[src/rtl/metadata_table_transmitter_pkg.sv]
// Shared types and the constant record table for the metadata table transmitter.
// The live-field option (METADATA_LIVE_FIELD_EN) uses LIVE_POS and live_byte().
package metadata_pkg;

   typedef enum logic [2:0] {
      ST_IDLE,
      ST_FETCH,
      ST_SEND,
      ST_WAIT_ACK,
      ST_WAIT_IDLE,
      ST_DONE
   } state_e;

   localparam int TABLE_ENTRIES  = 2;
   localparam int TABLE_DEPTH    = 64;
   localparam int TABLE_ADDR_W   = 6;
   localparam int LEN_W          = 7;
   localparam int ENTRY_ID       = 0;
   localparam int ENTRY_METADATA = 1;

   localparam logic [7:0] LIVE_NONE = 8'hFF;

   localparam logic [7:0] ROM_INIT [TABLE_DEPTH] = '{
      8'h31, 8'h53, 8'h4C, 8'h4F, 8'h20, 8'h00, 8'h00, 8'h00,
      8'h08, 8'h21, 8'h00, 8'h00, 8'h20, 8'h00, 8'h23, 8'h05,
      8'hF5, 8'hE1, 8'h00, 8'h01, 8'h43, 8'h79, 8'h62, 8'h65,
      8'h72, 8'h73, 8'h71, 8'h75, 8'h69, 8'h64, 8'h00, 8'h02,
      8'h30, 8'h2E, 8'h31, 8'h00, 8'h03, 8'h30, 8'h2E, 8'h31,
      8'h00, 8'h00, 8'h00, 8'h00, 8'h00, 8'h00, 8'h00, 8'h00,
      8'h00, 8'h00, 8'h00, 8'h00, 8'h00, 8'h00, 8'h00, 8'h00,
      8'h00, 8'h00, 8'h00, 8'h00, 8'h00, 8'h00, 8'h00, 8'h00
   };

   localparam logic [TABLE_ADDR_W-1:0] START [TABLE_ENTRIES] = '{6'd0, 6'd4};
   localparam logic [LEN_W-1:0]        LEN   [TABLE_ENTRIES] = '{7'd4, 7'd37};
   // LIVE_POS marks the tag byte of the live field; its four value bytes follow it.
   localparam logic [7:0]              LIVE_POS [TABLE_ENTRIES] = '{LIVE_NONE, 8'd5};

   function automatic logic [7:0] live_byte(input logic [31:0] value, input logic [1:0] idx);
      logic [7:0] b;
      case (idx)
         2'd0:    b = value[31:24];
         2'd1:    b = value[23:16];
         2'd2:    b = value[15:8];
         2'd3:    b = value[7:0];
         default: b = 8'h00;
      endcase
      return b;
   endfunction

endpackage

[src/rtl/metadata_table_transmitter_if.sv]
// Host command and serial byte bus of the metadata table transmitter.
interface metadata_table_transmitter_if #(
   parameter int ENTRY_W = 2
);
   logic               run;
   logic [ENTRY_W-1:0] entry;
   logic               abort;
   logic [31:0]        live_value;
   logic               serial_output_active;
   logic               serial_output_valid;
   logic [7:0]         serial_output_data;
   logic               busy;
   logic               finished;
   logic               error;

   modport master (
      output run, entry, abort, live_value, serial_output_active,
      input  serial_output_valid, serial_output_data, busy, finished, error
   );

   modport slave (
      input  run, entry, abort, live_value, serial_output_active,
      output serial_output_valid, serial_output_data, busy, finished, error
   );
endinterface

[src/rtl/metadata_table_transmitter_rom.sv]
// Constant record table with a registered, one-cycle-latency read port.
module metadata_rom
   import metadata_pkg::*;
#(
   parameter int DEPTH  = 64,
   parameter int ADDR_W = 6
) (
   input  logic              clock,
   input  logic [ADDR_W-1:0] addr_i,
   output logic [7:0]        data_o
);
   logic [7:0] data_q;

   // No reset on the read register so the table can map onto block RAM.
   always_ff @(posedge clock) begin
      if (int'(addr_i) < DEPTH) begin
         data_q <= ROM_INIT[addr_i];
      end else begin
         data_q <= 8'h00;
      end
   end

   assign data_o = data_q;
endmodule

[src/rtl/metadata_table_transmitter.sv]
// Streams one table record byte-by-byte to the serial transmitter with a per-byte handshake.
// Optional build macro METADATA_LIVE_FIELD_EN splices a latched runtime word into a record.
module metadata_table_transmitter
   import metadata_pkg::*;
#(
   parameter int NUM_ENTRIES = 2,
   parameter int ENTRY_W     = 2,
   parameter int ROM_DEPTH   = 64,
   parameter int ADDR_W      = 6
) (
   input logic                         clock,
   input logic                         reset,
   metadata_table_transmitter_if.slave bus
);
   logic [ENTRY_W-1:0] entry_s;
   logic               entry_ok_s;
   logic [ADDR_W-1:0]  entry_start_s;
   logic [LEN_W-1:0]   entry_len_s;
   logic [7:0]         entry_live_pos_s;
   logic               accept_s;
   logic [7:0]         rom_data_s;
   logic [7:0]         tx_byte_s;

   state_e             state_q, state_d;
   logic [ADDR_W-1:0]  addr_q, addr_d;
   logic [LEN_W-1:0]   count_q, count_d;
   logic               valid_q, valid_d;
   logic [7:0]         data_q, data_d;
   logic               busy_q, busy_d;
   logic               finished_q, finished_d;
   logic               error_q, error_d;

   assign entry_s  = bus.entry;
   assign accept_s = (state_q == ST_IDLE) && bus.run && !bus.abort;

   // Table lookup; selects at or beyond NUM_ENTRIES leave entry_ok_s low.
   always_comb begin
      entry_ok_s       = 1'b0;
      entry_start_s    = '0;
      entry_len_s      = '0;
      entry_live_pos_s = LIVE_NONE;
      for (int i = 0; i < NUM_ENTRIES && i < TABLE_ENTRIES; i++) begin
         entry_ok_s       = entry_ok_s | (entry_s == ENTRY_W'(i));
         entry_start_s    = entry_start_s | ((entry_s == ENTRY_W'(i)) ? ADDR_W'(START[i]) : '0);
         entry_len_s      = entry_len_s | ((entry_s == ENTRY_W'(i)) ? LEN[i] : '0);
         entry_live_pos_s = (entry_s == ENTRY_W'(i)) ? LIVE_POS[i] : entry_live_pos_s;
      end
   end

   // The ROM is addressed with the next address so data is ready during FETCH.
   metadata_rom #(
      .DEPTH  (ROM_DEPTH),
      .ADDR_W (ADDR_W)
   ) u_rom (
      .clock  (clock),
      .addr_i (addr_d),
      .data_o (rom_data_s)
   );

`ifdef METADATA_LIVE_FIELD_EN
   logic [31:0]       live_q;
   logic [ADDR_W-1:0] start_q;
   logic [7:0]        live_pos_q;
   logic [7:0]        live_rel_s;

   // Capture the runtime word and record geometry on run acceptance.
   always_ff @(posedge clock) begin
      if (reset) begin
         live_q     <= 32'h0000_0000;
         start_q    <= '0;
         live_pos_q <= LIVE_NONE;
      end else if (accept_s && entry_ok_s) begin
         live_q     <= bus.live_value;
         start_q    <= entry_start_s;
         live_pos_q <= entry_live_pos_s;
      end else begin
         live_q     <= live_q;
         start_q    <= start_q;
         live_pos_q <= live_pos_q;
      end
   end

   // Negative offsets wrap to large values and fall outside the 4-byte window.
   always_comb begin
      live_rel_s = 8'(addr_q - start_q) - live_pos_q - 8'd1;
      if ((live_pos_q != LIVE_NONE) && (live_rel_s < 8'd4)) begin
         tx_byte_s = live_byte(live_q, live_rel_s[1:0]);
      end else begin
         tx_byte_s = rom_data_s;
      end
   end
`else
   assign tx_byte_s = rom_data_s;
`endif

   // Valid is registered: it rises on the FETCH->SEND edge, so SEND is the strobe cycle.
   always_comb begin
      state_d    = state_q;
      addr_d     = addr_q;
      count_d    = count_q;
      valid_d    = 1'b0;
      data_d     = data_q;
      busy_d     = busy_q;
      finished_d = 1'b0;
      error_d    = 1'b0;
      if (bus.abort && (state_q != ST_IDLE)) begin
         state_d = ST_IDLE;
         busy_d  = 1'b0;
      end else begin
         case (state_q)
            ST_IDLE: begin
               if (accept_s && entry_ok_s) begin
                  busy_d = 1'b1;
                  addr_d = entry_start_s;
                  if (entry_len_s == '0) begin
                     count_d    = '0;
                     finished_d = 1'b1;
                     state_d    = ST_DONE;
                  end else begin
                     count_d = entry_len_s - 7'd1;
                     state_d = ST_FETCH;
                  end
               end else if (accept_s) begin
                  error_d = 1'b1;
               end else begin
                  state_d = ST_IDLE;
               end
            end
            ST_FETCH: begin
               if (!bus.serial_output_active) begin
                  valid_d = 1'b1;
                  data_d  = tx_byte_s;
                  state_d = ST_SEND;
               end else begin
                  state_d = ST_FETCH;
               end
            end
            ST_SEND: begin
               state_d = ST_WAIT_ACK;
            end
            ST_WAIT_ACK: begin
               if (bus.serial_output_active) begin
                  state_d = ST_WAIT_IDLE;
               end else begin
                  state_d = ST_WAIT_ACK;
               end
            end
            ST_WAIT_IDLE: begin
               if (bus.serial_output_active) begin
                  state_d = ST_WAIT_IDLE;
               end else if (count_q != '0) begin
                  addr_d  = addr_q + ADDR_W'(1);
                  count_d = count_q - 7'd1;
                  state_d = ST_FETCH;
               end else begin
                  finished_d = 1'b1;
                  state_d    = ST_DONE;
               end
            end
            ST_DONE: begin
               busy_d  = 1'b0;
               state_d = ST_IDLE;
            end
            default: begin
               busy_d  = 1'b0;
               state_d = ST_IDLE;
            end
         endcase
      end
   end

   // State, counters and registered outputs.
   always_ff @(posedge clock) begin
      if (reset) begin
         state_q    <= ST_IDLE;
         addr_q     <= '0;
         count_q    <= '0;
         valid_q    <= 1'b0;
         data_q     <= 8'h00;
         busy_q     <= 1'b0;
         finished_q <= 1'b0;
         error_q    <= 1'b0;
      end else begin
         state_q    <= state_d;
         addr_q     <= addr_d;
         count_q    <= count_d;
         valid_q    <= valid_d;
         data_q     <= data_d;
         busy_q     <= busy_d;
         finished_q <= finished_d;
         error_q    <= error_d;
      end
   end

   assign bus.serial_output_valid = valid_q;
   assign bus.serial_output_data  = data_q;
   assign bus.busy                = busy_q;
   assign bus.finished            = finished_q;
   assign bus.error               = error_q;
endmodule

[src/flat_wrapper.sv]
// flat-port wrapper written by rule: the top's interface ports become plain ports
module metadata_table_transmitter_flat import metadata_pkg::*;
#(
   parameter int NUM_ENTRIES = 2,
   parameter int ENTRY_W     = 2,
   parameter int ROM_DEPTH   = 64,
   parameter int ADDR_W      = 6
)
  (clock, reset, bus_run, bus_entry, bus_abort, bus_live_value, bus_serial_output_active, bus_serial_output_valid, bus_serial_output_data, bus_busy, bus_finished, bus_error);
  metadata_table_transmitter_if #(.ENTRY_W(ENTRY_W)) bus_i ();
  input logic clock;
  input logic reset;
  input wire logic [$bits(bus_i.run)-1:0] bus_run;
  input wire logic [$bits(bus_i.entry)-1:0] bus_entry;
  input wire logic [$bits(bus_i.abort)-1:0] bus_abort;
  input wire logic [$bits(bus_i.live_value)-1:0] bus_live_value;
  input wire logic [$bits(bus_i.serial_output_active)-1:0] bus_serial_output_active;
  output wire logic [$bits(bus_i.serial_output_valid)-1:0] bus_serial_output_valid;
  output wire logic [$bits(bus_i.serial_output_data)-1:0] bus_serial_output_data;
  output wire logic [$bits(bus_i.busy)-1:0] bus_busy;
  output wire logic [$bits(bus_i.finished)-1:0] bus_finished;
  output wire logic [$bits(bus_i.error)-1:0] bus_error;
  assign bus_i.run = bus_run;
  assign bus_i.entry = bus_entry;
  assign bus_i.abort = bus_abort;
  assign bus_i.live_value = bus_live_value;
  assign bus_i.serial_output_active = bus_serial_output_active;
  assign bus_serial_output_valid = bus_i.serial_output_valid;
  assign bus_serial_output_data = bus_i.serial_output_data;
  assign bus_busy = bus_i.busy;
  assign bus_finished = bus_i.finished;
  assign bus_error = bus_i.error;
  metadata_table_transmitter #(.NUM_ENTRIES(NUM_ENTRIES), .ENTRY_W(ENTRY_W), .ROM_DEPTH(ROM_DEPTH), .ADDR_W(ADDR_W)) u_core (.clock(clock), .reset(reset), .bus(bus_i));
endmodule
[config.mk]
export PLATFORM = asap7
export DESIGN_NAME = metadata_table_transmitter_flat
export DESIGN_NICKNAME = d
export VERILOG_FILES = /design/src/rtl/metadata_table_transmitter_pkg.sv /design/src/rtl/metadata_table_transmitter_if.sv /design/src/rtl/metadata_table_transmitter_rom.sv /design/src/rtl/metadata_table_transmitter.sv /design/src/flat_wrapper.sv
export SDC_FILE = /design/constraint.sdc
export NUM_CORES = 1
export LEC_CHECK = 0
export ABC_AREA = 0
export BUFFER_PORTS_ARGS = -buffer_cell BUFx2_ASAP7_75t_R
export CAP_MARGIN = 40
export CORE_MARGIN = 2
export CORE_UTILIZATION = 50
export CORNER = WC
export CTS_CLUSTER_SIZE = 10
export DETAILED_ROUTE_END_ITERATION = 10
export GPL_TIMING_DRIVEN = 0
export PLACE_DENSITY_LB_ADDON = 0.08
export RECOVER_POWER = 100
export SLEW_MARGIN = 20
export SYNTH_ARGS = -nofsm -noshare
export SYNTH_HDL_FRONTEND = slang
export SYNTH_SLANG_ARGS = --single-unit
[constraint.sdc]
# times in ps, capacitances in fF
create_clock -name clock -period 980 [get_ports clock]
set_clock_uncertainty 5 [all_clocks]
set_input_delay 98 -clock clock [delete_from_list [all_inputs] [get_ports clock]]
set_output_delay 98 -clock clock [all_outputs]
set_load 1 [all_outputs]
# After elaboration in Yosys (flattened, before gate mapping)
# Memory sizes are Yosys's and may differ from the RTL's. A register that Yosys moved wholly into a read port is not among the register bits.
# Cells that the tools add are included.
# totals
elab_cells	77
register_bits	28
output_inout_bits	12
romBits	512
mem_count	1
input_bits	39
# memory_table
name	depth	width	read_ports	rd_clocked_by_memory_dff	wr	line	text
(no name shown)	64	8	1	1	0	metadata_table_transmitter_rom.sv:17	data_q <= ROM_INIT[addr_i];
# op_classes
reduce_logical	18
bitwise_logic	8
n_addsub	3
n_mux	30
n_eq_ne	9
# op_table
operator	n
$mux 6	5
$mux 7	4
$mux 3	8
$pmux 3 s5	1
$pmux 7 s2	1
$sub 7x1->7 const B	2
$pmux 6 s2	1
$reduce_or 4->1	2
$logic_not 7->1	1
$mux 1	7
$not 6->7	1
$or 7x7->7	1
$reduce_bool 7->1	1
$add 6x1->6 const B	1
$eq 3x2->1 const B	2
$not 1->1	5
$reduce_and 5->1	1
$logic_and 1x1->1	4
$ne 2x2->1 const B	2
$pmux 1 s2	2
$eq 3x1->1 const B	1
$eq 3x3->1 const B	1
$logic_not 3->1	1
$ne 3x3->1 const B	1
12 further kinds	12

# Longest topological paths before layout
# Gate-level depths: netlist of the first run.
# logic_depth
ltp_word	8
ltp_mapped	12
ltp_nobuf	8

# Cells and area by module
# Synthesis of the first run repeated with hierarchy kept, for this count alone.
# hier_totals
cells_unflattened	297
hier_area_um2	35.444
# by_module_without_submodules
module	cells_per_inst	seq_area_each_um2	area_each_um2	instances
metadata_table_transmitter	199	8.165	23.809	1
metadata_rom	98	2.333	11.635	1

# Worst setup path after synthesis of the first run
# OpenSTA, ideal clock, no wires.
# synth_timing
path_type	register -> register
start	reg u_core.count_q[0]
end	reg u_core.u_rom.data_q[5] (netlist: u_core.u_rom.data_o[5])
path_stages_with_launch	12
path_buffers	3
setup_slack_ps	410.4
required_time_ps	967.1
arrival_time_ps	556.7
period_less_slack_ps	569.6
cell_sequence	DFFHQNx1 AND4x1 BUFx3 AO21x2 OR4x1 OA211x2 BUFx6f OA21x2 OA222x2 OR2x2 OA211x2 BUFx6f
# synth_via
elab_chain_cells	6
# synth_lines
item	line	text
start, declared	metadata_table_transmitter.sv:26	logic [LEN_W-1:0] count_q, count_d;
start signal, assigned	metadata_table_transmitter.sv:186	count_q <= count_d;
$reduce_bool 7->1	metadata_table_transmitter.sv:151	end else if (count_q != '0) begin
$mux 6	metadata_table_transmitter.sv:151	
$mux 6	metadata_table_transmitter.sv:149	if (bus.serial_output_active) begin
$pmux 6 s2	metadata_table_transmitter.sv:110	case (state_q)
$mux 6	metadata_table_transmitter.sv:106	if (bus.abort && (state_q != ST_IDLE)) begin
$not 6->7 (implied by the code)	metadata_table_transmitter_rom.sv:17	
end, declared	metadata_table_transmitter_rom.sv:12	logic [7:0] data_q;
# No other way between the ends.
# A chain may end at the register's enable or synchronous reset.

# Worst setup path in the final report of the first run
# layout_timing
start	reg u_core.count_q[0]
end	reg u_core.u_rom.data_q[0] (netlist: u_core.u_rom.data_o[0])
# Same word-level chain as after synthesis.

==> results of run 1 <==
[synth_stat cells, types with 4 or more instances]
cell | instances | area [um^2]
DFFHQNx1 | 36 | 10.5
INVx1 | 30 | 1.31
NAND2x1 | 27 | 2.36
BUFx2 | 26 | 1.90
AO21x1 | 22 | 1.92
AND2x2 | 19 | 1.66
AND3x1 | 17 | 1.49
OA21x2 | 15 | 1.53
OA211x2 | 14 | 1.63
OR3x1 | 11 | 0.962
AND4x1 | 9 | 0.919
AOI21x1 | 9 | 1.05
OAI21x1 | 8 | 0.933
AO32x1 | 7 | 0.816
NOR2x1 | 6 | 0.525
OR4x1 | 6 | 0.612
AOI22x1 | 4 | 0.583
[sequential cells by signal, indices dropped and copies added, names as in the netlist]
name                            flops
u_core.addr_q                       6
u_core.bus.busy                     1
u_core.bus.error                    1
u_core.bus.finished                 1
u_core.bus.serial_output_data       8
u_core.bus.serial_output_valid      1
u_core.count_q                      7
u_core.state_q                      3
u_core.u_rom.data_o                 8
[area by class of cell]
| class | instances | share of cell area, % |
|---|---|---|
| multi-input combinational | 191 | 51.1 |
| buffer | 32 | 6.50 |
| sequential | 36 | 27.9 |
| clock buffer | 7 | 2.67 |
| timing repair buffer | 18 | 3.48 |
| inverter | 31 | 3.71 |
| tap | 58 | 4.49 |
| clock inverter | 1 | 0.193 |
[metal layers]
layer	vias to the layer above	share of wire [%]	track usage, %
M7	-	0	0
M6	0	0	0
M5	0	2.2	1.34
M4	16	8.8	1.43
M3	127	47	9.62
M2	1389	42	13.0
M1	1057	-	-
[final timing paths]
check,cells after the start,startpoint,slack (ps),to
setup / recovery,10,u_core.count_q[0],329,u_core.u_rom.data_o[0]
hold / removal,2,reset,31,u_core.count_q[5]
setup reg to reg,10,u_core.count_q[0],329,u_core.u_rom.data_o[0]
hold reg to reg,2,u_core.bus.busy,91,u_core.bus.busy
[stage by stage]
stage                     cells  worst slack [ps]
final                       374               329
after CTS                   374               375
after global routing        374               319
after detailed placement    366               373
after global placement      366               372
after floorplan             290               410
[power by group]
| part | internal, mW | total [mW] | switching (mW) |
|---|---|---|---|
| logic | 0.00721 | 0.0161 | 0.00846 |
| registers | 0.0370 | 0.0383 | 0.00121 |
| clock network | 0.0158 | 0.0278 | 0.0120 |
| total | 0.0600 | 0.0822 | 0.0216 |
[worst reg2reg max path: stages, from the launching register on]
cell	delay, ps
DFFHQNx1	121
AND4x1	40
BUFx2	49
AO21x1	58
OR4x1	60
OA211x2	56
BUFx2	47
BUFx2	58
OA211x2	67
OA21x2	28
OR4x1	60
[cells by family after synthesis]
logic type,Yosys count
AO/OA/AOI/OAI,87
XOR/XNOR,1
buffers and inverters,63
flip-flops,36
AND/OR/NAND/NOR,103
==> results.ini, run 1 <==
[outcome]
status=complete, no violations

[clock_tree]
htree_levels=2
cts.sink_count=36
cts_buffers=5
tritoncts=done
cts_setup_buffers=0
cts_root_buffer=BUFx2
path_clk_slew_ps=56
post_cts_resized=0
holdBufCountCts=0
clk_latency_ps=80
clk_path_buf_depth=2

[finish]
post-route-cell-area_um2=37.7
area_delta_synth_final_pct=10.9
final_common_cell=BUFx2
regArea_um2=10.5
num-fill-cells=379
finish.utilization_pct=59.0
nets=354
diodes=0
mostFrequentLayoutCells=53 x BUFx2, 36 x DFFHQNx1, 30 x INVx1, 27 x NAND2x1, 23 x AO21x1
multi_input_area_um2=19.3
post_route_cells_drive_above_1_share_pct=35.8

[timing]
rsz0062_at_grt=no
finalSetupViolations=0
holdWs_ps=30.8
relSlewSlack_pct=61.4
fmax_mhz=1540
hold_viol=0
min_period_over_period_pct=66.4
fin_tns_setup_ps=0
period_needed_ps=651
tightest_slew_ps=123
final_max_slew_viol_count=0

[logic_synthesis]
syn_area_um2=34.0
synth_cell_type_count=33
synth_cells=290
synth_simple_gate_area_share_pct=27.9
synth_fa_ha_area_share_pct=0
async_flop_share_pct=0
synth_xor_xnor_area_share_pct=0.472
synth_fp_nets=329
synth.avg_cell_area_um2=0.117
synth_top_flop_cell=DFFHQNx1
yosysSeqAreaShare_pct=30.9
synth_comb_area_leader=compound AO/OA/AOI/OAI gates
ys_warn_count=1
yosys_register_bits=36
synth-compound-area-share_pct=28.3

[place]
dp_hpwl_um=470
port_buffers=18
placed_area_um2=37.0
place_congestion=0.540

[critical_path]
critPathKind=reg2reg
end_kind=register
crit_buf_inv=3
cp-start-kind=register
worst_path_largest_cell_delay_ps=121
crit_top_cell=BUFx2
arrival_ps=724
worstPathMaxFanout=10
cp_top_family=compound AO/OA/AOI/OAI gates
crit_chain=AND4x1 > BUFx2 > AO21x1 > OR4x1 > OA211x2 > BUFx2 > BUFx2 > OA211x2 > OA21x2 > OR4x1
cp.required_ps=1053
slowest_stage=DFFHQNx1

[grt]
grt_pass1_wl_um=1060
grt_usage_pct=5.23
grt_overflow=0
grt_max_degree=13
grt_pass1_vias=2233

[detailed_routing]
drt-pass1-iter-count=3
wirelength_m2_um=268
wl_m4_um=56
drtIter0Drc=113
vias=2589
viasPerCell=6.92
wirelength_um=634
detail-route-antenna-nets=0
drc=0
post_drt_wl_per_cell_um=1.70
dr_wl_m3_um=296

[floorplan]
die_w_um=12.2
initial_core_util_pct=53.2
dieArea_um2=150
core_um2=63.8
pin_count=51
num_rows=29
die_y_um=12.2

[power_and_ir_drop]
power_density_nw_per_um2=2180
power.total_uw=82.2
p_leak_nw=545
vdd_drop_max_uv=1030

[min_path]
hold_class=in2reg

[run]
cap_violations=0

Power figures use the tool's default switching activity.
==> run 2, diff against run 1 <==
clock period = 528 ps   (was 980 ps; I/O delays follow)
==> results.ini, run 2 (synthesis gave the netlist of run 1 again) <==
[timing]
final.setup.worst_slack_ps=-10.4
hold_viol=0
fin_tns_setup_ps=-13.3
fmax_mhz=1860
relSlewSlack_pct=66.4
tightest_slew_ps=108
rsz0062_at_grt=yes
finalSetupViolations=3
period_needed_ps=538
min_period_over_period_pct=102
final_max_slew_viol_count=0

[detailed_routing]
vias=2673
drtIter0Drc=64
wirelength_um=668
drt-pass1-iter-count=3
post_drt_wl_per_cell_um=1.63
viasPerCell=6.54
detail-route-antenna-nets=0
drc=0

[place]
dp.cells=366
port_buffers=18
place_congestion=0.545
dp_hpwl_um=461

[grt]
grt_max_degree=13
m3_usage_pct=10.0
grt_util_m4_pct=1.33
grt_pass1_wl_um=1090
grt_overflow=0
grt-busiest-layer=M2
grt_usage_pct=5.39
grt_pass1_vias=2376
use_m2_pct=13.3

[outcome]
status=complete, but fails checks
violations=negative setup slack

[power_and_ir_drop]
p_leak_nw=635
power_density_nw_per_um2=3350
vdd_drop_max_uv=935

[finish]
num-fill-cells=352
final_common_cell=BUFx2
regArea_um2=10.5
multi_input_area_um2=19.6
final_cells=409
post_route_cells_drive_above_1_share_pct=44.2
diodes=0
mostFrequentLayoutCells=71 x BUFx2, 36 x DFFHQNx1, 30 x INVx1, 26 x NAND2x1, 22 x AO21x1
area_delta_synth_final_pct=20.3
nets=389

[critical_path]
cp-start-kind=register
arrival_ps=609
end_kind=register
critPathKind=reg2reg
worstPathMaxFanout=8
cp.required_ps=598

[run]
cap_violations=0

[clock_tree]
clk_path_buf_depth=2
clk_latency_ps=79
path_clk_slew_ps=54
cts.sink_count=36
cts_root_buffer=BUFx2
htree_levels=2
cts_buffers=5
tritoncts=done

[floorplan]
pin_count=51
initial_core_util_pct=53.2
num_rows=29
core_um2=63.8
die_y_um=12.2
dieArea_um2=150
die_w_um=12.2

[min_path]
hold_class=in2reg

## run 2: final timing paths
kind	startpoint	end	slack, ps	cells past startpoint
worst min register to register	u_core.count_q[6]	u_core.count_q[6]	88	2
worst max-delay path	u_core.count_q[0]	u_core.u_rom.data_o[2]	-10	10
worst max register to register	u_core.count_q[0]	u_core.u_rom.data_o[2]	-10	10
worst min-delay path	reset	u_core.count_q[5]	10	3
## run 2: worst max-delay path, stage by stage, from the launching register on
cell      delay, ps
DFFHQNx1         96
AND4x1           55
BUFx6f           32
AO21x2           38
BUFx3            29
OAI21x1          12
OA211x2          82
AND3x4           54
AO32x1           45
AO32x1           45
AO21x1           38
## run 2: area by class of cell
type | instances | share of cell area [%]
plain buffers | 26 | 6.28
clock buffers | 5 | 0.892
clock inverters | 3 | 0.535
inverters | 31 | 3.46
multi-input cells | 191 | 48.0
flip-flops and latches | 36 | 25.7
well taps | 58 | 4.14
repair buffers | 59 | 11.0
## run 2: per-layer routing
| metal | vias up | routed length [um] |
|---|---|---|
| M5 | 0 | 16 |
| M6 | 0 | 0 |
| M2 | 1398 | 285 |
| M4 | 17 | 51 |
| M7 | - | 0 |
| M1 | 1127 | - |
| M3 | 131 | 315 |
## run 2: per-stage QoR
step / power [mW] / setup slack, ps / hold WS, ps / utilization (%) / area, um^2
2_1_floorplan: 0.0982 / -34.1 / 39.1 / - / 34.1
3_3_place_gp: 0.104 / -62.6 / 81.1 / 58.1 / 37.1
3_5_place_dp: 0.104 / -57.7 / 82.7 / 58.1 / 37.1
4_1_cts: 0.135 / -16.8 / 7.46 / 61.6 / 39.3
5_1_grt: 0.142 / -14.0 / 5.99 / 64.0 / 40.9
6_report: 0.137 / -10.4 / 9.52 / 64.0 / 40.9
## run 2: repair_timing
| action | 4_1_cts | 5_1_grt |
|---|---|---|
| endpoints found under the setup margin | 7 | 8 |
| endpoints found under the hold margin | 3 | 0 |
| pin swaps | 9 | 9 |
| gates cloned | 1 | 1 |
| setup buffers | 22 | 15 |
| resized for setup | 11 | 14 |
| hold buffers | 2 | 0 |
## run 2: power breakdown
group | internal, mW | total [mW] | switching (mW)
Clock | 0.00957 | 0.0313 | 0.0217
Combinational | 0.0172 | 0.0350 | 0.0173
Sequential | 0.0687 | 0.0705 | 0.00173
Total | 0.0954 | 0.137 | 0.0408
==> run 3, diff against run 2 <==
ABC_AREA = 1   (was 0)
==> results.ini, run 3 <==
[detailed_routing]
drtIter0Drc=50
detail-route-antenna-nets=0
post_drt_wl_per_cell_um=1.56
viasPerCell=6.13
vias=2685
drc=0
drt-pass1-iter-count=2
wirelength_um=685

[timing]
hold_viol=0
period_needed_ps=530
final.setup.worst_slack_ps=-2.00
min_period_over_period_pct=100
fmax_mhz=1890
finalSetupViolations=3
relSlewSlack_pct=71.2
tightest_slew_ps=92.0
final_max_slew_viol_count=0
rsz0062_at_grt=yes

[logic_synthesis]
synth_fp_nets=351
syn_area_um2=36.4
synth.avg_cell_area_um2=0.117
synth_cell_type_count=30
yosys_register_bits=36
synth_area_leader_cell=DFFHQNx1
yosysSeqAreaShare_pct=28.8
synthTopCellsByCount=41 x NAND2x1, 39 x INVx1, 36 x DFFHQNx1
synth_cells=312
ys_warn_count=1
synth.most_common_cell=NAND2x1
yosysTopAreaCellShare_pct=28.8
synth_top_flop_cell=DFFHQNx1
synth_area_leaders=DFFHQNx1 29%, AOI21x1 11%, NAND2x1 9.9%, NOR2x1 7.7%, OAI21x1 7.4%
async_flop_share_pct=0

[critical_path]
regToRegEndpoint=u_core.u_rom.data_o[5]
end_kind=register
rrSetupSlack_ps=-2
critPathKind=reg2reg
cp.required_ps=581
cp-start-kind=register
worstPathMaxFanout=7
r2r-start=u_core.count_q[5]
reg2regPathDepth=13
arrival_ps=583

[floorplan]
die_w_um=12.5
pin_count=51
num_rows=31
dieArea_um2=157
die_y_um=12.5
initial_core_util_pct=51.3
core_um2=71.0

[finish]
area_delta_synth_final_pct=22.2
finish.utilization_pct=62.7
post_route_cells_drive_above_1_share_pct=37.0
num-fill-cells=400
nets=414
diodes=0
post-route-cell-area_um2=44.5
final_cells=438
mostFrequentLayoutCells=65 x BUFx2, 38 x INVx1, 38 x NAND2x1, 36 x DFFHQNx1, 34 x AOI21x1
final_common_cell=BUFx2

[grt]
grt_pass1_vias=2375
grt_usage_pct=5.45
grt_overflow=0
grt_max_degree=13
grt_pass1_wl_um=1110

[place]
dp_hpwl_um=501
place_congestion=0.572
dp.cells=392
placed_area_um2=39.5
port_buffers=18

[clock_tree]
path_clk_slew_ps=59
cts_root_buffer=BUFx2
clk_path_buf_depth=2
htree_levels=2
clk_latency_ps=81
cts_buffers=5
tritoncts=done
cts.sink_count=36

[min_path]
hold_end=u_core.bus.error
hold_class=in2reg
min_path_cells=3
min_from=bus_entry[1]

[power_and_ir_drop]
power.total_uw=153
power_density_nw_per_um2=3440
vdd_drop_max_uv=1310
p_leak_nw=643

[outcome]
status=complete, but fails checks
violations=negative setup slack

[run]
cap_violations=0

[run 3: logic make-up (layout without fill, tap and decap cells)]
| kind of cell | count (synthesis) | count (layout) | share of synthesized area, % |
|---|---|---|---|
| XOR/XNOR | 2 | 2 | 0.881 |
| buffers and inverters | 66 | 130 | 10.8 |
| AND/OR/NAND/NOR | 114 | 114 | 30.2 |
| flip-flops | 36 | 36 | 28.8 |
| AO/OA/AOI/OAI | 94 | 94 | 29.3 |
[run 3: stage by stage]
stage          hold WS [ps]  worst slack [ps]  TNS, ps
4_1_cts                10.6             -2.65    -3.02
2_1_floorplan          51.7             0.272        0
5_1_grt                8.15             -20.6     -121
3_5_place_dp           83.7             -56.3     -368
3_3_place_gp           83.4             -53.6     -365
6_report               13.2             -2.00    -4.77
[run 3: cell type report]
| type | instances | area [um^2] | area share [%] |
|---|---|---|---|
| Multi-Input combinational cell | 210 | 22.6 | 50.9 |
| Inverter | 45 | 2.13 | 4.78 |
| Clock buffer | 7 | 1.01 | 2.26 |
| Timing Repair Buffer | 56 | 4.42 | 9.93 |
| Clock inverter | 1 | 0.0729 | 0.164 |
| Tap cell | 62 | 1.81 | 4.06 |
| Buffer | 21 | 1.94 | 4.36 |
| Sequential cell | 36 | 10.5 | 23.6 |
[run 3: worst max-delay path by stage]
stage / from / to / slack [ps] / depth (start not counted)
2_1_floorplan: u_core.count_q[0] / u_core.u_rom.data_o[5] / 0.3 / 11
3_3_place_gp: u_core.state_q[2] / u_core.u_rom.data_o[1] / -54 / 10
3_5_place_dp: u_core.state_q[2] / u_core.u_rom.data_o[3] / -56 / 11
4_1_cts: u_core.state_q[0] / u_core.u_rom.data_o[1] / -3 / 14
5_1_grt: u_core.count_q[5] / u_core.u_rom.data_o[5] / -21 / 12
6_report: u_core.count_q[5] / u_core.u_rom.data_o[5] / -2 / 13
[run 3: worst max-delay path, cell delays in order, from the launching register on]
cell and delay, ps:
DFFHQNx1 99, NAND2x1 38, NOR2x1 28, AOI21x1 49
BUFx3 43, AOI21x1 14, OAI21x1 34, BUFx3 37
OAI21x1 33, NAND2x1 40, NAND2x1 22, AOI21x1 22
OAI21x1 18, NAND2x1 22
[run 3: timing repair]
| item | 4_1_cts | 5_1_grt |
|---|---|---|
| gates cloned | 0 | 0 |
| setup buffers | 24 | 13 |
| hold buffers | 1 | 0 |
| hold endpoints to repair | 1 | 0 |
| gates resized for setup | 5 | 14 |
| pin swaps | 6 | 19 |
| endpoints found under the setup margin | 10 | 9 |
[run 3: routing by layer]
layer  global-route usage (%)  share of wire [%]  wire length [um]  up-vias
M1                          -                  -                 -     1139
M2                       13.0                 43               294     1440
M3                       10.7                 48               330       95
M4                       1.45                7.2                49       11
M5                       1.17                1.5                10        0
M6                          0                  0                 0        0
M7                          0                  0                 0        -
[run 3: where the power goes]
| group | total (mW) | switching [mW] | internal, mW |
|---|---|---|---|
| Clock | 0.0526 | 0.0233 | 0.0293 |
| Combinational | 0.0329 | 0.0176 | 0.0148 |
| Sequential | 0.0674 | 0.00129 | 0.0660 |
| Total | 0.153 | 0.0421 | 0.110 |
